[config.mk]
export PLATFORM = ihp-sg13g2
export DESIGN_NAME = mdu_seq_flat
export DESIGN_NICKNAME = d
export VERILOG_FILES = /design/src/rtl/mdu_if.sv /design/src/rtl/mdu_seq.sv /design/src/flat_wrapper.sv
export SDC_FILE = /design/constraint.sdc
export NUM_CORES = 1
export LEC_CHECK = 0
export BUFFER_PORTS_ARGS = -buffer_cell sg13g2_buf_2
export CORE_UTILIZATION = 49
export CTS_BUF_LIST = sg13g2_buf_4 sg13g2_buf_8
export CTS_CLUSTER_DIAMETER = 100
export DETAILED_ROUTE_END_ITERATION = 12
export GPL_TIMING_DRIVEN = 0
export PLACE_DENSITY_LB_ADDON = 0.25
export SKIP_LAST_GASP = 1
export SYNTH_ARGS = -nofsm -noshare
export SYNTH_HDL_FRONTEND = slang
export SYNTH_SLANG_ARGS = --single-unit
export TNS_END_PERCENT = 10
[constraint.sdc]
create_clock -name clk -period 3.74 [get_ports clk]
set_clock_uncertainty 0.1 [all_clocks]
set_input_delay 0.187 -clock clk [delete_from_list [all_inputs] [get_ports clk]]
set_output_delay 0.187 -clock clk [all_outputs]
set_load 0.005 [all_outputs]
[src/rtl/mdu_if.sv]
// Handshake/data bundle between the execute stage and the M-extension sequencer.
interface mdu_if #(
  parameter int XLEN = 32
);
  logic            start;
  logic [2:0]      funct3;
  logic [XLEN-1:0] rs1_data;
  logic [XLEN-1:0] rs2_data;
  logic [4:0]      rd_addr_in;
  logic            flush;
  logic            stall;
  logic            done;
  logic [XLEN-1:0] result;
  logic [4:0]      rd_addr_out;

  modport master (
    output start, funct3, rs1_data, rs2_data, rd_addr_in, flush,
    input  stall, done, result, rd_addr_out
  );

  modport slave (
    input  start, funct3, rs1_data, rs2_data, rd_addr_in, flush,
    output stall, done, result, rd_addr_out
  );
endinterface

[src/rtl/mdu_seq.sv]
// Iterative RV32M multiply/divide sequencer: radix-2 shift-add multiply and
// restoring divide on operand magnitudes, sign fix-up applied on completion.
module mdu_seq #(
  parameter int XLEN = 32
) (
  input logic  clk,
  input logic  rst_n,
  mdu_if.slave bus
);
  localparam int CW = $clog2(XLEN);

  typedef enum logic [1:0] {IDLE = 2'd0, CALC = 2'd1, DONE = 2'd2} state_t;

  localparam logic [XLEN-1:0] ZERO    = {XLEN{1'b0}};
  localparam logic [XLEN-1:0] ONES    = {XLEN{1'b1}};
  localparam logic [XLEN-1:0] MIN_NEG = {1'b1, {(XLEN-1){1'b0}}};

  state_t          state_r;
  logic [CW-1:0]   cnt_r;
  logic [2:0]      op_r;
  logic [XLEN-1:0] hi_r, lo_r, b_r;
  logic            neg_q_r, neg_rem_r;
  logic [4:0]      rd_r, rd_out_r;
  logic [XLEN-1:0] result_r;
  logic            done_r;

  logic            accept_s, s1_signed_s, s2_signed_s, a_neg_s, b_neg_s;
  logic            div_zero_s, div_ovf_s;
  logic [XLEN-1:0] a_mag_s, b_mag_s, special_s;
  logic [XLEN:0]   mul_sum_s, div_sh_s, div_diff_s;
  logic            div_ge_s;
  logic [XLEN-1:0] nxt_hi_s, nxt_lo_s, quot_s, rem_s, final_s;
  logic [2*XLEN-1:0] prod_s, prod_fix_s;

  // Decode operand signedness, magnitudes and the divide special cases.
  always_comb begin
    accept_s    = bus.start && !bus.flush;
    s1_signed_s = bus.funct3[2] ? !bus.funct3[0]
                                : (bus.funct3[1:0] == 2'b01 || bus.funct3[1:0] == 2'b10);
    s2_signed_s = bus.funct3[2] ? !bus.funct3[0] : (bus.funct3[1:0] == 2'b01);
    a_neg_s     = s1_signed_s && bus.rs1_data[XLEN-1];
    b_neg_s     = s2_signed_s && bus.rs2_data[XLEN-1];
    a_mag_s     = a_neg_s ? (ZERO - bus.rs1_data) : bus.rs1_data;
    b_mag_s     = b_neg_s ? (ZERO - bus.rs2_data) : bus.rs2_data;
    div_zero_s  = bus.funct3[2] && (bus.rs2_data == ZERO);
    div_ovf_s   = bus.funct3[2] && !bus.funct3[0] &&
                  (bus.rs1_data == MIN_NEG) && (bus.rs2_data == ONES);
    if (div_zero_s) begin
      special_s = bus.funct3[1] ? bus.rs1_data : ONES;
    end else begin
      special_s = bus.funct3[1] ? ZERO : MIN_NEG;
    end
  end

  // One shift-add or restoring-subtract step, plus the sign-corrected result.
  always_comb begin
    mul_sum_s  = {1'b0, hi_r} + (lo_r[0] ? {1'b0, b_r} : {(XLEN+1){1'b0}});
    div_sh_s   = {hi_r, lo_r[XLEN-1]};
    div_diff_s = div_sh_s - {1'b0, b_r};
    div_ge_s   = !div_diff_s[XLEN];
    if (op_r[2]) begin
      nxt_hi_s = div_ge_s ? div_diff_s[XLEN-1:0] : div_sh_s[XLEN-1:0];
      nxt_lo_s = {lo_r[XLEN-2:0], div_ge_s};
    end else begin
      nxt_hi_s = mul_sum_s[XLEN:1];
      nxt_lo_s = {mul_sum_s[0], lo_r[XLEN-1:1]};
    end
    prod_s     = {nxt_hi_s, nxt_lo_s};
    prod_fix_s = neg_q_r ? ({(2*XLEN){1'b0}} - prod_s) : prod_s;
    quot_s     = neg_q_r ? (ZERO - nxt_lo_s) : nxt_lo_s;
    rem_s      = neg_rem_r ? (ZERO - nxt_hi_s) : nxt_hi_s;
    case (op_r)
      3'b000:                 final_s = prod_fix_s[XLEN-1:0];
      3'b001, 3'b010, 3'b011: final_s = prod_fix_s[2*XLEN-1:XLEN];
      3'b100, 3'b101:         final_s = quot_s;
      3'b110, 3'b111:         final_s = rem_s;
      default:                final_s = ZERO;
    endcase
  end

  // Sequencer FSM: accept, iterate XLEN times, publish result for one cycle.
  always_ff @(posedge clk or negedge rst_n) begin
    if (!rst_n) begin
      state_r   <= IDLE;
      cnt_r     <= {CW{1'b0}};
      op_r      <= 3'b000;
      hi_r      <= ZERO;
      lo_r      <= ZERO;
      b_r       <= ZERO;
      neg_q_r   <= 1'b0;
      neg_rem_r <= 1'b0;
      rd_r      <= 5'd0;
      rd_out_r  <= 5'd0;
      result_r  <= ZERO;
      done_r    <= 1'b0;
    end else begin
      done_r <= 1'b0;
      case (state_r)
        IDLE: begin
          if (accept_s) begin
            op_r      <= bus.funct3;
            rd_r      <= bus.rd_addr_in;
            cnt_r     <= CW'(XLEN - 1);
            hi_r      <= ZERO;
            lo_r      <= bus.funct3[2] ? a_mag_s : b_mag_s;
            b_r       <= bus.funct3[2] ? b_mag_s : a_mag_s;
            // Low half of MUL is sign-agnostic, so never negate it.
            neg_q_r   <= (bus.funct3 == 3'b000) ? 1'b0 : (a_neg_s ^ b_neg_s);
            neg_rem_r <= a_neg_s;
            if (div_zero_s || div_ovf_s) begin
              result_r <= special_s;
              rd_out_r <= bus.rd_addr_in;
              done_r   <= 1'b1;
              state_r  <= DONE;
            end else begin
              state_r  <= CALC;
            end
          end else begin
            state_r <= IDLE;
          end
        end
        CALC: begin
          if (bus.flush) begin
            state_r <= IDLE;
          end else begin
            hi_r <= nxt_hi_s;
            lo_r <= nxt_lo_s;
            if (cnt_r == {CW{1'b0}}) begin
              result_r <= final_s;
              rd_out_r <= rd_r;
              done_r   <= 1'b1;
              state_r  <= DONE;
            end else begin
              cnt_r <= cnt_r - {{(CW-1){1'b0}}, 1'b1};
            end
          end
        end
        DONE:    state_r <= IDLE;
        default: state_r <= IDLE;
      endcase
    end
  end

  // A flush in the DONE cycle suppresses the pulse; stall holds upstream while busy.
  assign bus.done        = done_r && !bus.flush;
  assign bus.stall       = (state_r == CALC) || ((state_r == IDLE) && accept_s);
  assign bus.result      = result_r;
  assign bus.rd_addr_out = rd_out_r;
endmodule

[src/flat_wrapper.sv]
// flat-port wrapper written by rule: the top's interface ports become plain ports
module mdu_seq_flat 
#(
  parameter int XLEN = 32
)
  (clk, rst_n, bus_start, bus_funct3, bus_rs1_data, bus_rs2_data, bus_rd_addr_in, bus_flush, bus_stall, bus_done, bus_result, bus_rd_addr_out);
  mdu_if #(.XLEN(XLEN)) bus_i ();
  input logic clk;
  input logic rst_n;
  input wire logic [$bits(bus_i.start)-1:0] bus_start;
  input wire logic [$bits(bus_i.funct3)-1:0] bus_funct3;
  input wire logic [$bits(bus_i.rs1_data)-1:0] bus_rs1_data;
  input wire logic [$bits(bus_i.rs2_data)-1:0] bus_rs2_data;
  input wire logic [$bits(bus_i.rd_addr_in)-1:0] bus_rd_addr_in;
  input wire logic [$bits(bus_i.flush)-1:0] bus_flush;
  output wire logic [$bits(bus_i.stall)-1:0] bus_stall;
  output wire logic [$bits(bus_i.done)-1:0] bus_done;
  output wire logic [$bits(bus_i.result)-1:0] bus_result;
  output wire logic [$bits(bus_i.rd_addr_out)-1:0] bus_rd_addr_out;
  assign bus_i.start = bus_start;
  assign bus_i.funct3 = bus_funct3;
  assign bus_i.rs1_data = bus_rs1_data;
  assign bus_i.rs2_data = bus_rs2_data;
  assign bus_i.rd_addr_in = bus_rd_addr_in;
  assign bus_i.flush = bus_flush;
  assign bus_stall = bus_i.stall;
  assign bus_done = bus_i.done;
  assign bus_result = bus_i.result;
  assign bus_rd_addr_out = bus_i.rd_addr_out;
  mdu_seq #(.XLEN(XLEN)) u_core (.clk(clk), .rst_n(rst_n), .bus(bus_i));
endmodule
**Word level (Yosys, flattened, before mapping)**

Cells that the tools add are included.

- Bitwise logic cells: 1
- Equal/unequal tests: 18
- Reductions and logical operators: 28
- Add/sub/neg operators: 8
- Mux-type cells: 48

Operators with widths:

| kind | number |
|---|---|
| $mux 32 | 21 |
| $pmux 32 s2 | 3 |
| $pmux 32 s4 | 1 |
| $sub 1x32->32 const A | 4 |
| $eq 32x32->1 const B | 2 |
| $mux 64 | 1 |
| $sub 1x64->64 const A | 1 |
| $mux 5 | 7 |
| $add 32x33->33 | 1 |
| $sub 33x32->33 | 1 |
| $logic_not 32->1 | 1 |
| $pmux 5 s2 | 2 |
| $eq 3x3->1 const B | 4 |
| $logic_and 1x1->1 | 9 |
| $mux 2 | 4 |
| $mux 1 | 7 |
| $eq 3x2->1 const B | 2 |
| $logic_not 3->1 | 2 |
| $ne 2x1->1 const B | 3 |
| $logic_not 5->1 | 1 |
| $reduce_and 5->1 | 1 |
| $sub 5x1->5 const B | 1 |
| $eq 2x1->1 const B | 2 |
| $ne 2x2->1 const B | 2 |
| other kinds (15) | 20 |

- Bits in registers: 151
- Word-level logic and storage cells: 115
- Output and inout port bits: 39
- Input port bits: 76

**Longest topological paths before layout**

Gate-level depths: netlist (run 1).

- Depth after elaboration: 9
- Gate-level depth with buffers: 26
- Gate-level depth less buffers: 16

**Worst setup path before layout (run 1)**

OpenSTA, ideal clock, no wires.

- Path kind: register to register
- From: reg u_core.hi_r[20]
- To: reg u_core.result_r[28] (netlist: u_core.bus.result[28])
- Period minus slack after synthesis: 3.050 ns
- Setup time: 0.125 ns
- Path buffers: 7
- Setup slack: 0.690 ns
- Arrival time: 2.825 ns
- Data required time: 3.515 ns
- Stages on the path, launching flop included: 24
- Cell sequence: dfrbpq_1 buf_2 nor2b_1 buf_1 or4_1 or4_1 buf_1 nand2b_1 a21oi_2 or3_1 buf_8 nand3_1 buf_4 buf_16 a221oi_1 nand4_1 a21o_1 or3_1 buf_4 nor4_2 a21oi_1 xnor2_1 a221oi_1 o21ai_1

- Word-level cells in the longest chain between the ends: 9
- Elaborated cells between the ends (all ways): 16
- Classes of those cells: 5 x add/sub; 10 x mux; 1 x reduce/logical

Ends and longest elaborated chain:

| what | RTL line | text |
|---|---|---|
| from (decl) | mdu_seq.sv:21 | `logic [XLEN-1:0] hi_r, lo_r, b_r;` |
| from (signal assigned) | mdu_seq.sv:126 | `hi_r <= nxt_hi_s;` |
| $sub 33x32->33 | mdu_seq.sv:59 | `div_diff_s = div_sh_s - {1'b0, b_r};` |
| $mux 32 or $logic_not 1->1 (tied branches) | mdu_seq.sv:62, mdu_seq.sv:60 |  |
| $mux 32 | mdu_seq.sv:61 | `if (op_r[2]) begin` |
| $sub 1x64->64, or another cell as far along | mdu_seq.sv:69 | `prod_fix_s = neg_q_r ? ({(2*XLEN){1'b0}} - prod_s) : prod_s;` |
| $mux 64, or another cell as far along | mdu_seq.sv:69 |  |
| $pmux 32 s4 * | mdu_seq.sv:72 | `case (op_r)` |
| $mux 32 * | mdu_seq.sv:128 | `if (cnt_r == {CW{1'b0}}) begin` |
| $mux 32 * | mdu_seq.sv:123 | `if (bus.flush) begin` |
| $pmux 32 s2 * | mdu_seq.sv:98 | `case (state_r)` |
| to (signal assigned) | mdu_seq.sv:111 | `result_r <= special_s;` |
| to (signal assigned) | mdu_seq.sv:129 | `result_r <= final_s;` |
| to (decl) | mdu_seq.sv:24 | `logic [XLEN-1:0] result_r;` |

Mark *: on every way between the ends. The rest lies on a longest branch, timed or not. The select of a mux whose other input is x is not followed.
A chain may end at the register's enable or synchronous reset.

**Final worst setup path (run 1)**

- From: reg u_core.lo_r[31]
- To: reg u_core.result_r[27] (netlist: u_core.bus.result[27])

- Word-level cells in the longest chain between the ends: 9
- Elaborated cells between the ends (all ways): 15
- Classes of those cells: 4 x add/sub; 10 x mux; 1 x reduce/logical

Ends and longest elaborated chain:

| what | RTL line | text |
|---|---|---|
| from (decl) | mdu_seq.sv:21 |  |
| from (signal assigned) | mdu_seq.sv:105 | `lo_r <= bus.funct3[2] ? a_mag_s : b_mag_s;` |
| from (signal assigned) | mdu_seq.sv:127 | `lo_r <= nxt_lo_s;` |
| $sub 33x32->33 | mdu_seq.sv:59 |  |
| $mux 32 or $logic_not 1->1 (tied branches) | mdu_seq.sv:62, mdu_seq.sv:60 |  |
| $mux 32 | mdu_seq.sv:61 |  |
| $sub 1x64->64, or another cell as far along | mdu_seq.sv:69 |  |
| $mux 64, or another cell as far along | mdu_seq.sv:69 |  |
| $pmux 32 s4 * | mdu_seq.sv:72 |  |
| $mux 32 * | mdu_seq.sv:128 |  |
| $mux 32 * | mdu_seq.sv:123 |  |
| $pmux 32 s2 * | mdu_seq.sv:98 |  |

Marks and branches as above.

==> impl_summary.txt, run 1 <==
----------------------------------------------------
[Clock tree]
  Clock slew at the register clock pins of the worst setup and hold paths ... approximately 0.03 ns
  Insertion delay of the later-clocked pin in the worst-skew pair ... around 0.33 ns
  Buffer type at the clock tree root ... sg13g2_buf_8
  Max Buffers Root-to-Sink ... 3
  Htree depth ... 5
  Number of buffers added by the clock tree synthesis step ... slightly below 50
  CTS tree ... done
  Clock sinks ... ~150

[Global routing]
  Maximum number of pins on one net before global-route repair ... 17
  Overall global routing resource usage ... roughly 17%
  Global-route wire length before repair ... roughly 170 mm
  Overflow left after global routing ... 0
  Vias in the first global route ... 22,300
  Number of antenna violations at the first check in global routing ... 0

[STA]
  Sum Neg Setup Slack ... -2.41 ns
  Final Slew Violations ... 0
  Count of endpoints failing setup in the final report ... 25
  Worst hold-check slack ... 0.0322 ns
  Slew at the pin with the worst max-slew slack ... between 0.4 and 0.5 ns
  Worst max-slew margin expressed relative to the limit ... a little over 80%
  Tmin final ... between 3 and 4 ns
  Number of failing hold endpoints at the final stage ... 0
  Smallest setup slack after layout ... -0.259 ns
  Pins over their fanout limit ... 1
  Part of the cycle the worst path needs ... 107%
  Unrepaired setup endpoints after global routing ... true
  Fmax ... roughly 250 MHz

[Routing]
  DRT Wirelength ... roughly 120 mm
  Iteration-0 DRC count of the detailed router ... roughly 2,800
  Wire length per cell ... 35.1 um
  Per-cell via count in the routed design ... 7.20
  Iteration count of the initial detailed-routing pass ... 6
  Overall via count from detail_route ... 24,300
  Antenna violation net count after detailed routing ... 0
  DRC violations left ... 0

[Logic synthesis]
  Post-Synthesis Cell Area ... 0.0342 mm2
  Synthesized netlist net count ... just under 3,000
  Part of the Yosys area used for sequential elements ... between 20% and 30%
  Count of mapped cells out of synthesis ... roughly 2,900
  Number of synthesized register bits ... around 150
  Netlist cell types ... 39
  Syn_area_per_cell ... about 12 um2
  Number of synthesis warnings ... 1

[Critical path]
  Worst EP arrival ... 4.09 ns
  Crit path required time ... roughly 3.8 ns
  Minimum setup slack among reg-to-reg paths ... -0.26 ns
  Start point of the critical path ... u_core.lo_r[31]
  Worst Path Class, Setup ... reg -> reg
  RR Startpoint ... u_core.lo_r[31]
  Type of destination of the critical path ... flip-flop
  Depth of the worst register-to-register path ... 25
  Maximum fanout along the worst path ... 6
  Startpoint class of the critical path ... flip-flop

[Run status]
  Run status ... complete, but fails checks
  Violated checks ... max-fanout violations, negative setup slack

[Hold path]
  Hold path cells ... 3
  HP Class ... in -> reg
  Critical hold path startpoint ... bus_rs1_data[4]

[Die]
  Height of the chip ... about 300 um
  Std cell rows ... a little under 70
  Starting density of the core ... about half
  Floorplan die area ... 0.0895 mm2
  Horizontal die dimension ... ~300 um
  Core area ... between 0.06 and 0.07 mm2
  Tap cell count ... 0
  Top Ports ... approximately 120

[Final layout]
  Net count, final ... 3,439
  Leading cell type in the layout, fill and taps excluded ... sg13g2_buf_1
  Number of inserted diodes ... 0
  Share of final-layout standard cells stronger than drive strength 1 ... approximately 13%
  Cell area after layout ... 0.0398 mm2
  Most used cells in the layout excluding fill and tap cells ... sg13g2_buf_1 (527), sg13g2_o21ai_1 (366), sg13g2_nand2_1 (290)
  Relative area change from synthesis to final layout ... 16.5%

[Placed design]
  Total half-perimeter wirelength after legalization and detailed placement ... 94.8 mm
  # port buffers ... a little under 80
  Post-Place Worst Slack ... -1.89 ns
  GPL Wtd Cong ... between 0.5 and 0.6
  Instance area at placement ... 0.0364 mm2

[Pwr]
  Areal power density over the cells ... roughly 340 mW/mm2
  Leakage power ... around 2000 nW
  Final total power ... about 0.014 W
  Peak ir drop on the vdd network ... 0.0136 V

[Run]
  Total of max-cap violations ... 0

----------------------------------------------------
[logic make-up (layout without fill, tap and decap cells)]
group | Yosys count | count (layout) | synth area share [%]
xor gates and xnor gates | 244 | 244 | 10.4
and+or+nand+nor | 1149 | 1149 | 30.2
AOI/OAI and AO/OA | 756 | 756 | 22.3
DFF | 151 | 151 | 21.6
muxes | 65 | 65 | 3.45
buffers and inverters | 503 | 1005 | 12.1
[worst paths after layout]
kind	to
worst min-delay path	u_core.bus.result[4]
min in group asynchronous	u_core.hi_r[29]
worst min register to register	u_core.bus.result[4]
max in group asynchronous	u_core.lo_r[1]
worst max-delay path	u_core.bus.result[27]
worst max register to register	u_core.bus.result[27]
[critical path, stage by stage, from the launching register on]
cell             delay [ns]
sg13g2_dfrbpq_1        0.18
sg13g2_buf_8           0.08
sg13g2_nand2b_1        0.10
sg13g2_a221oi_1        0.24
sg13g2_a21oi_2         0.19
sg13g2_nand3_1         0.10
sg13g2_buf_1           0.09
sg13g2_a21oi_2         0.12
sg13g2_a221oi_1        0.31
sg13g2_buf_4           0.19
sg13g2_buf_8           0.08
sg13g2_nand3_1         0.11
sg13g2_buf_8           0.11
sg13g2_buf_16          0.08
sg13g2_buf_16          0.07
sg13g2_buf_16          0.07
sg13g2_and4_1          0.10
sg13g2_nor3_2          0.10
sg13g2_buf_2           0.12
sg13g2_nand4_1         0.18
sg13g2_nor4_2          0.27
sg13g2_nand3_1         0.21
sg13g2_a21oi_2         0.12
sg13g2_o21ai_1         0.08
sg13g2_a221oi_1        0.32
sg13g2_o21ai_1         0.13
[power breakdown]
part,switching [W],internal [W]
clock,0.000604,0.000967
sequential,0.000131,0.00271
combinational,0.00540,0.00380
total,0.00613,0.00747
[synthesized netlist by cell type, drive strengths merged]
cell type,n,area (um2)
buf,403,3570
o21ai,366,3320
nand2,298,2170
nor2,239,1740
a21oi,187,1700
xnor2,164,2380
dfrbpq,151,7400
inv,100,548
nor3,94,904
nand3,82,744
xor2,80,1160
a221oi,76,1100
a22oi,72,781
and2,66,599
mux2,65,1180
nand4,59,642
nor2b,56,515
a21o,55,699
nand2b,55,510
nor4,42,533
and3,34,432
or2,33,299
and4,26,377
or4,23,334
nand3b,21,267
or3,21,267
[registers in the layout (all words and copies together) (netlist names)]
| register | count |
|---|---|
| u_core.rd_r | 5 |
| u_core.done_r | 1 |
| u_core.op_r | 3 |
| u_core.b_r | 32 |
| u_core.state_r | 2 |
| u_core.bus.rd_addr_out | 5 |
| u_core.bus.result | 32 |
| u_core.hi_r | 32 |
| u_core.neg_rem_r | 1 |
| u_core.neg_q_r | 1 |
| u_core.cnt_r | 5 |
| u_core.lo_r | 32 |
[metrics by stage]
step	instances	utilization (%)
final	3370	57.9
after global routing	3370	57.9
after CTS	3328	57.2
after detailed placement	3156	53.0
after global placement	2946	50.8
after floorplan	2868	-
[cell type report]
class / instances / area [um2]
Buffer: 378 / 3540
Clock buffer: 49 / 1160
Clock inverter: 9 / 49.0
Fill cell: 3982 / 28900
Inverter: 100 / 555
Multi-Input combinational cell: 2214 / 22900
Sequential cell: 151 / 7410
Timing Repair Buffer: 469 / 4230
[routing by layer]
layer   up-vias  GRT usage [%]  routed length, um
Metal1    11000              -                  -
Metal2    11100           37.5              47000
Metal3     2071           26.2              51000
Metal4       80           5.30              19600
Metal5        -              0                622
[what timing repair did]
action                                  4_1_cts  5_1_grt
endpoints found under the setup margin       66       34
hold buffers                                 11        0
endpoints found under the hold margin        16        0
gates resized for setup                     161       56
pin swaps                                    71       67
setup buffers                               125       65
Power figures use the tool's default switching activity.
==> inputs of run 2 (changes only) <==
Settings changed: CORE_UTILIZATION 49 to 45, CTS_BUF_LIST sg13g2_buf_4 sg13g2_buf_8 to not set.
==> run 2 against run 1 <==
  * The run still ends with max-fanout violations, negative setup slack unresolved
  * Via count shrank 0.54%
  * Count of clock-buffer cells in the layout is the same
  * Routed wire length grew 0.88%
  * Global-route usage shrank 1.2 points
  * Non-clock buffer count grew 13
  * Power grew 1.3%
  * Cell count grew 0.39%
  * Die area grew 7.8%
  * Utilization shrank 3.9 points
  * Sequential power is essentially flat
  * First-iteration DRC count shrank 9.2%
  * Sequential share of layout area shrank 0.29 points
  * Critical path type unchanged
  * Critical endpoint unchanged
  * Largest power group unchanged
==> impl_summary.txt, run 2 (same netlist as run 1, synthesis figures left out) <==
----------------------------------------------------
[STA]
  Unrepaired setup endpoints after global routing ... true (unchanged)
  Fmax ... 249 MHz (was 250 MHz)
  Number of failing hold endpoints at the final stage ... 0 (unchanged)
  Final Slew Violations ... 0 (unchanged)
  Part of the cycle the worst path needs ... 107% (about the same)
  Worst max-slew margin expressed relative to the limit ... 83.4% (was 82.9%)
  Count of endpoints failing setup in the final report ... 30 (was 25)
  Sum Neg Setup Slack ... -3.55 ns (was -2.41 ns)
  Slew at the pin with the worst max-slew slack ... 0.415 ns (was 0.428 ns)
  Pins over their fanout limit ... 1 (unchanged)
  Smallest setup slack after layout ... -0.273 ns (was -0.259 ns)
  Tmin final ... 4.01 ns (was 4.00 ns)

[Final layout]
  Leading cell type in the layout, fill and taps excluded ... sg13g2_buf_1 (unchanged)
  Most used cells in the layout excluding fill and tap cells ... sg13g2_buf_1 (521), sg13g2_o21ai_1 (366), sg13g2_nand2_1 (292) (was sg13g2_buf_1 (527), sg13g2_o21ai_1 (366), sg13g2_nand2_1 (290))
  Relative area change from synthesis to final layout ... 18.4% (was 16.5%)
  Number of inserted diodes ... 0 (unchanged)
  Net count, final ... 3,452 (was 3,439)
  Share of final-layout standard cells stronger than drive strength 1 ... 12.3% (was 12.9%)

[Critical path]
  Startpoint class of the critical path ... flip-flop (unchanged)
  Worst Path Class, Setup ... reg -> reg (unchanged)
  Crit path required time ... 3.89 ns (was 3.83 ns)
  Worst EP arrival ... 4.17 ns (was 4.09 ns)
  Maximum fanout along the worst path ... 8 (was 6)
  Library cell appearing most often on the critical path ... sg13g2_buf_16
  Type of destination of the critical path ... flip-flop (unchanged)
  CP peak stage delay ... 0.33 ns (was 0.32 ns)
  Slowest stage cell, crit path ... sg13g2_a221oi_1 (unchanged)

[Global routing]
  Global-route wire length before repair ... 171 mm (was 170 mm)
  GR Util Metal4 ... 4.28% (was 5.30%)
  Vias in the first global route ... 22,800 (was 22,300)
  Overall global routing resource usage ... 15.7% (was 16.8%)
  Number of antenna violations at the first check in global routing ... 0 (unchanged)
  Metal2 usage ... 35.4% (was 37.5%)
  Overflow left after global routing ... 0 (unchanged)
  Layer carrying the most global-route usage ... Metal2 (unchanged)
  Maximum number of pins on one net before global-route repair ... 17 (unchanged)
  Fraction of Metal3 tracks used by global routing ... 24.4% (was 26.2%)

[Clock tree]
  Number of buffers added by the clock tree synthesis step ... 49 (unchanged)
  Max Buffers Root-to-Sink ... 3 (unchanged)
  Insertion delay of the later-clocked pin in the worst-skew pair ... 0.40 ns (was 0.33 ns)
  Clock sinks ... 151 (unchanged)
  Htree depth ... 5 (unchanged)
  Clock slew at the register clock pins of the worst setup and hold paths ... 0.03 ns (about the same)
  CTS tree ... done (unchanged)
  Buffer type at the clock tree root ... sg13g2_buf_8 (unchanged)

[Pwr]
  Leakage power ... 2380 nW (was 2010 nW)
  Sequential cell fraction of total power ... 20.6% (was 20.9%)
  Clk network pwr share ... 14.1% (was 11.6%)
  Combinational share of power ... 65.3% (was 67.6%)
  Peak ir drop on the vdd network ... 0.0155 V (was 0.0136 V)
  Internal Power ... 0.00770 W (was 0.00747 W)
  Areal power density over the cells ... 341 mW/mm2 (was 342 mW/mm2)
  Switching power ... 0.00609 W (was 0.00613 W)
  Switching power as a share of total power ... 44.2% (was 45.1%)

[Placed design]
  # port buffers ... 78 (unchanged)
  Total half-perimeter wirelength after legalization and detailed placement ... 96.6 mm (was 94.8 mm)
  GPL Wtd Cong ... 0.572 (was 0.571)
  Post-Place Worst Slack ... -1.95 ns (was -1.89 ns)

[Run]
  Total of max-cap violations ... 0 (unchanged)

[Die]
  Tap cell count ... 0 (unchanged)
  Core area ... 0.0749 mm2 (was 0.0687 mm2)
  Floorplan die area ... 0.0965 mm2 (was 0.0895 mm2)
  Std cell rows ... 72 (was 69)
  Top Ports ... 115 (unchanged)
  Horizontal die dimension ... 311 um (was 299 um)
  Starting density of the core ... 45.7% (was 49.7%)
  Height of the chip ... 311 um (was 299 um)

[Routing]
  Per-cell via count in the routed design ... 7.13 (was 7.20)
  Iteration count of the initial detailed-routing pass ... 5 (was 6)
  Antenna violation net count after detailed routing ... 0 (unchanged)
  Iteration-0 DRC count of the detailed router ... 2,554 (was 2,812)
  Wire length per cell ... 35.3 um (was 35.1 um)
  Overall via count from detail_route ... 24,100 (was 24,300)
  DRC violations left ... 0 (unchanged)
  DRT Wirelength ... 119 mm (was 118 mm)

[Run status]
  Run status ... complete, but fails checks (unchanged)
  Violated checks ... max-fanout violations, negative setup slack (unchanged)

[Hold path]
  HP Class ... in -> reg (unchanged)

----------------------------------------------------
-- run 2: cell types whose count changed in the layout (fill, tap and decap cells not counted), moves of 5 or more --
cell | before | now
sg13g2_dlygate4sd3_1 | 11 | 38
sg13g2_buf_8 | 82 | 65
sg13g2_buf_16 | 4 | 22
sg13g2_buf_4 | 63 | 58
sg13g2_a21oi_1 | 173 | 179
sg13g2_a21oi_2 | 14 | 8
sg13g2_buf_1 | 527 | 521
-- run 2: metal layers --
metal / share of wire (%) / wire length [um]
Metal4: 15 / 17900
Metal3: 43 / 51900
Metal2: 41 / 49200
Metal5: 0.28 / 333
-- run 2: worst paths after layout --
kind	start	end	slack, ns	depth (start not counted)
setup / recovery	u_core.b_r[5]	u_core.bus.result[27]	-0.27	30
hold / removal	bus_rs2_data[20]	u_core.lo_r[20]	0.06	5
setup reg to reg	u_core.b_r[5]	u_core.bus.result[27]	-0.27	30
hold reg to reg	u_core.bus.result[8]	u_core.bus.result[8]	0.19	2
max in group asynchronous	rst_n	u_core.bus.rd_addr_out[0]	2.37	6
min in group asynchronous	rst_n	u_core.op_r[2]	0.36	3
-- run 2: power groups by stage --
| stage | clock (W) | combinational, W | sequential [W] |
|---|---|---|---|
| 5_1_grt | 0.00203 | 0.00956 | 0.00286 |
| 3_5_place_dp | 0 | 0.00769 | 0.00283 |
| 2_1_floorplan | 0 | 0.00544 | 0.00280 |
| 3_3_place_gp | 0 | 0.00725 | 0.00284 |
| 6_report | 0.00194 | 0.00900 | 0.00284 |
| 4_1_cts | 0.00194 | 0.00844 | 0.00283 |
-- run 2: final cells by class --
| cell class | instances | area, um2 |
|---|---|---|
| repair buffers | 476 | 4520 |
| inverters | 100 | 555 |
| plain buffers | 384 | 3610 |
| fillers | 4411 | 34400 |
| flip-flops and latches | 151 | 7410 |
| multi-input cells | 2214 | 22800 |
| clock inverters | 9 | 49.0 |
| clock buffers | 49 | 1500 |
-- run 2: through the flow --
stage | hold WS [ns] | area [um2] | power, W | std cells | util (%)
2_1_floorplan | 0.170 | 34200 | 0.00824 | 2868 | -
3_3_place_gp | 0.174 | 34900 | 0.0101 | 2946 | 46.6
3_5_place_dp | 0.176 | 36400 | 0.0105 | 3159 | 48.7
4_1_cts | 0.0116 | 40000 | 0.0132 | 3339 | 53.4
5_1_grt | 0.0267 | 40500 | 0.0144 | 3383 | 54.1
6_report | 0.0623 | 40500 | 0.0138 | 3383 | 54.1
-- run 2: critical path: cells and delay by family, from the launching register on --
kind	cells	cell delay (ns)
and+or+nand+nor	6	0.71
AOI/OAI and AO/OA	9	1.34
DFF	1	0.20
buffers and inverters	15	1.52
-- run 2: what timing repair did --
| action | 4_1_cts | 5_1_grt |
|---|---|---|
| setup endpoints to repair | 68 | 35 |
| hold buffers | 38 | 0 |
| hold endpoints to repair | 43 | 0 |
| gates resized for setup | 166 | 25 |
| pin swaps | 74 | 48 |
| setup buffers | 102 | 51 |
==> inputs of run 3 (changes only) <==
Settings changed: CELL_PAD_IN_SITES_DETAIL_PLACEMENT set to 1, CELL_PAD_IN_SITES_GLOBAL_PLACEMENT set to 1, SKIP_CTS_REPAIR_TIMING set to 1.
==> run 3 against run 2 <==
  * The run still ends with max-fanout violations, negative setup slack unresolved
  * Hold slack got worse by 0.049 ns
  * Utilization fell by 0.44 points
  * Routed wire length rose by 9.9%
  * Sequential share of layout area up 0.15 points
  * Power up 1.4%
  * Combinational power grew 2%
  * Sequential power is essentially flat
  * Cell count decreased by 1.3%
  * Die area is the same
  * Highest routed layer unchanged
==> impl_summary.txt, run 3 (same netlist as run 1, synthesis figures left out) <==
----------------------------------------------------
[STA]
  Worst max-slew margin expressed relative to the limit ... 80.4% (was 83.4%)
  Pins over their fanout limit ... 1 (unchanged)
  Count of endpoints failing setup in the final report ... 20 (was 30)
  Part of the cycle the worst path needs ... 110% (was 107%)
  Fmax ... 242 MHz (was 249 MHz)
  Final Slew Violations ... 0 (unchanged)
  Number of failing hold endpoints at the final stage ... 0 (unchanged)
  Smallest setup slack after layout ... -0.384 ns (was -0.273 ns)
  Unrepaired setup endpoints after global routing ... true (unchanged)
  Tmin final ... 4.12 ns (was 4.01 ns)
  Worst hold-check slack ... 0.0138 ns (was 0.0623 ns)
  Slew at the pin with the worst max-slew slack ... 0.491 ns (was 0.415 ns)
  Sum Neg Setup Slack ... -4.23 ns (was -3.55 ns)

[Critical path]
  Worst Path Class, Setup ... reg -> reg (unchanged)
  Crit path required time ... 3.89 ns (about the same)
  RR Startpoint ... u_core.hi_r[20] (was u_core.b_r[5])
  Depth of the worst register-to-register path ... 27 (was 30)
  Maximum fanout along the worst path ... 8 (unchanged)
  Startpoint class of the critical path ... flip-flop (unchanged)
  Type of destination of the critical path ... flip-flop (unchanged)
  Capture instance of the worst register-to-register path ... u_core.bus.result[31] (was u_core.bus.result[27])
  Minimum setup slack among reg-to-reg paths ... -0.38 ns (was -0.27 ns)
  Worst EP arrival ... 4.27 ns (was 4.17 ns)

[Die]
  Horizontal die dimension ... 311 um (unchanged)
  Starting density of the core ... 45.7% (unchanged)
  Core area ... 0.0749 mm2 (unchanged)
  Std cell rows ... 72 (unchanged)
  Top Ports ... 115 (unchanged)
  Floorplan die area ... 0.0965 mm2 (unchanged)
  Tap cell count ... 0 (unchanged)
  Height of the chip ... 311 um (unchanged)

[Final layout]
  FF/Latch Area ... 0.00741 mm2 (about the same)
  Relative area change from synthesis to final layout ... 17.4% (was 18.4%)
  Share of the core filled with cells ... 53.6% (was 54.1%)
  Most used cells in the layout excluding fill and tap cells ... sg13g2_buf_1 (495), sg13g2_o21ai_1 (366), sg13g2_nand2_1 (289) (was sg13g2_buf_1 (521), sg13g2_o21ai_1 (366), sg13g2_nand2_1 (292))
  Cell area after layout ... 0.0401 mm2 (was 0.0405 mm2)
  Net count, final ... 3,407 (was 3,452)
  Number of inserted diodes ... 0 (unchanged)
  Area occupied by multi-input gates ... 0.0229 mm2 (was 0.0228 mm2)
  Leading cell type in the layout, fill and taps excluded ... sg13g2_buf_1 (unchanged)
  Number of fill cells ... 5,617 (was 4,411)
  Share of final-layout standard cells stronger than drive strength 1 ... 12.3% (about the same)

[Pwr]
  Internal Power ... 0.00765 W (was 0.00770 W)
  Switching power as a share of total power ... 45.3% (was 44.2%)
  Clk network pwr share ... 14.0% (was 14.1%)
  Combinational share of power ... 65.7% (was 65.3%)
  Leakage power ... 2040 nW (was 2380 nW)
  Sequential cell fraction of total power ... 20.3% (was 20.6%)
  Peak ir drop on the vdd network ... 0.00628 V (was 0.0155 V)
  Switching power ... 0.00633 W (was 0.00609 W)
  Areal power density over the cells ... 348 mW/mm2 (was 341 mW/mm2)

[Routing]
  Detailed-routed wire length on Metal3 ... 56.2 mm (was 51.9 mm)
  DRT Wirelength ... 131 mm (was 119 mm)
  Overall via count from detail_route ... 24,200 (was 24,100)
  Iteration-0 DRC count of the detailed router ... 2,330 (was 2,554)
  Wire length per cell ... 39.3 um (was 35.3 um)
  DRC violations left ... 0 (unchanged)
  Iteration count of the initial detailed-routing pass ... 5 (unchanged)
  Antenna violation net count after detailed routing ... 0 (unchanged)
  Wire length on Metal2 ... 57.0 mm (was 49.2 mm)
  WL Metal4 ... 17.6 mm (was 17.9 mm)
  Per-cell via count in the routed design ... 7.24 (was 7.13)

[Global routing]
  Maximum number of pins on one net before global-route repair ... 17 (unchanged)
  Number of antenna violations at the first check in global routing ... 0 (unchanged)
  Vias in the first global route ... 23,100 (was 22,800)
  Overall global routing resource usage ... 16.8% (was 15.7%)
  Overflow left after global routing ... 0 (unchanged)
  Global-route wire length before repair ... 184 mm (was 171 mm)

[Clock tree]
  Clock slew at the register clock pins of the worst setup and hold paths ... 0.03 ns (about the same)
  Insertion delay of the later-clocked pin in the worst-skew pair ... 0.39 ns (was 0.40 ns)
  Clock sinks ... 151 (unchanged)
  Htree depth ... 5 (unchanged)
  Buffer type at the clock tree root ... sg13g2_buf_8 (unchanged)
  CTS tree ... done (unchanged)
  Number of buffers added by the clock tree synthesis step ... 49 (unchanged)
  Max Buffers Root-to-Sink ... 3 (unchanged)

[Run]
  Total of max-cap violations ... 0 (unchanged)

[Hold path]
  Hold Path Sink ... u_core.bus.result[22] (was u_core.lo_r[20])
  Hold path cells ... 3 (was 5)
  Critical hold path startpoint ... bus_rs1_data[22] (was bus_rs2_data[20])
  HP Class ... in -> reg (unchanged)

[Placed design]
  # port buffers ... 78 (unchanged)
  Total half-perimeter wirelength after legalization and detailed placement ... 107 mm (was 96.6 mm)
  Instance area at placement ... 0.0364 mm2 (about the same)
  Post-Place Worst Slack ... -2.09 ns (was -1.95 ns)
  GPL Wtd Cong ... 0.570 (was 0.572)

[Run status]
  Run status ... complete, but fails checks (unchanged)
  Violated checks ... max-fanout violations, negative setup slack (unchanged)

----------------------------------------------------
==> run 3: cell count changes in the layout (fill, tap and decap cells not counted), sizes merged <==
cell / change
dlygate4sd3: -11
buf: -34
==> run 3: final cells by class <==
type	instances	area share, %
flip-flops and latches	151	18.5
plain buffers	389	9.19
repair buffers	426	10.2
clock inverters	9	0.122
clock buffers	49	3.75
multi-input cells	2214	57.0
inverters	100	1.38
==> run 3: power by group through the flow <==
stage                     logic, W  registers [W]  clock network, W
after floorplan            0.00544        0.00280                 0
after global placement     0.00736        0.00284                 0
after detailed placement   0.00794        0.00284                 0
after CTS                  0.00801        0.00282           0.00194
after global routing       0.00976        0.00286           0.00203
final                      0.00919        0.00284           0.00195
==> run 3: worst max path at each step <==
stage	to	startpoint
CTS	u_core.bus.result[7]	u_core.op_r[2]
finish	u_core.bus.result[31]	u_core.hi_r[20]
floorplan	u_core.bus.result[28]	u_core.hi_r[20]
global placement	u_core.bus.result[27]	u_core.lo_r[31]
global route	u_core.bus.result[28]	u_core.hi_r[3]
detailed placement	u_core.bus.result[7]	u_core.op_r[2]
==> run 3: metrics by stage <==
step	std cells	power, W
6_report	3338	0.0140
5_1_grt	3338	0.0147
4_1_cts	3216	0.0128
3_5_place_dp	3158	0.0108
3_3_place_gp	2946	0.0102
2_1_floorplan	2868	0.00824
==> run 3: worst max-delay path, cell delays in order, from the launching register on <==
cell and delay [ns]:
sg13g2_dfrbpq_1 0.18, sg13g2_buf_2 0.11, sg13g2_nor2b_1 0.24, sg13g2_or4_1 0.20, sg13g2_or4_1 0.11, sg13g2_buf_4 0.11
sg13g2_nand2b_1 0.09, sg13g2_a21oi_2 0.04, sg13g2_buf_8 0.10, sg13g2_a221oi_1 0.29, sg13g2_buf_4 0.20, sg13g2_buf_16 0.08
sg13g2_nand3_1 0.06, sg13g2_buf_4 0.10, sg13g2_buf_16 0.08, sg13g2_buf_16 0.08, sg13g2_buf_16 0.07, sg13g2_buf_16 0.07
sg13g2_and4_1 0.09, sg13g2_nor3_2 0.19, sg13g2_nand4_1 0.27, sg13g2_nor4_2 0.27, sg13g2_buf_1 0.16, sg13g2_nand4_1 0.13
sg13g2_o21ai_1 0.14, sg13g2_xnor2_1 0.13, sg13g2_a21oi_1 0.13, sg13g2_a221oi_1 0.14
==> run 3: routing by layer <==
| layer | GRT usage (%) | up-vias | part of all wire, % |
|---|---|---|---|
| Metal5 | 0.0704 | - | 0.25 |
| Metal4 | 4.24 | 48 | 13 |
| Metal3 | 26.1 | 1693 | 43 |
| Metal2 | 38.7 | 11500 | 44 |
| Metal1 | - | 10900 | - |
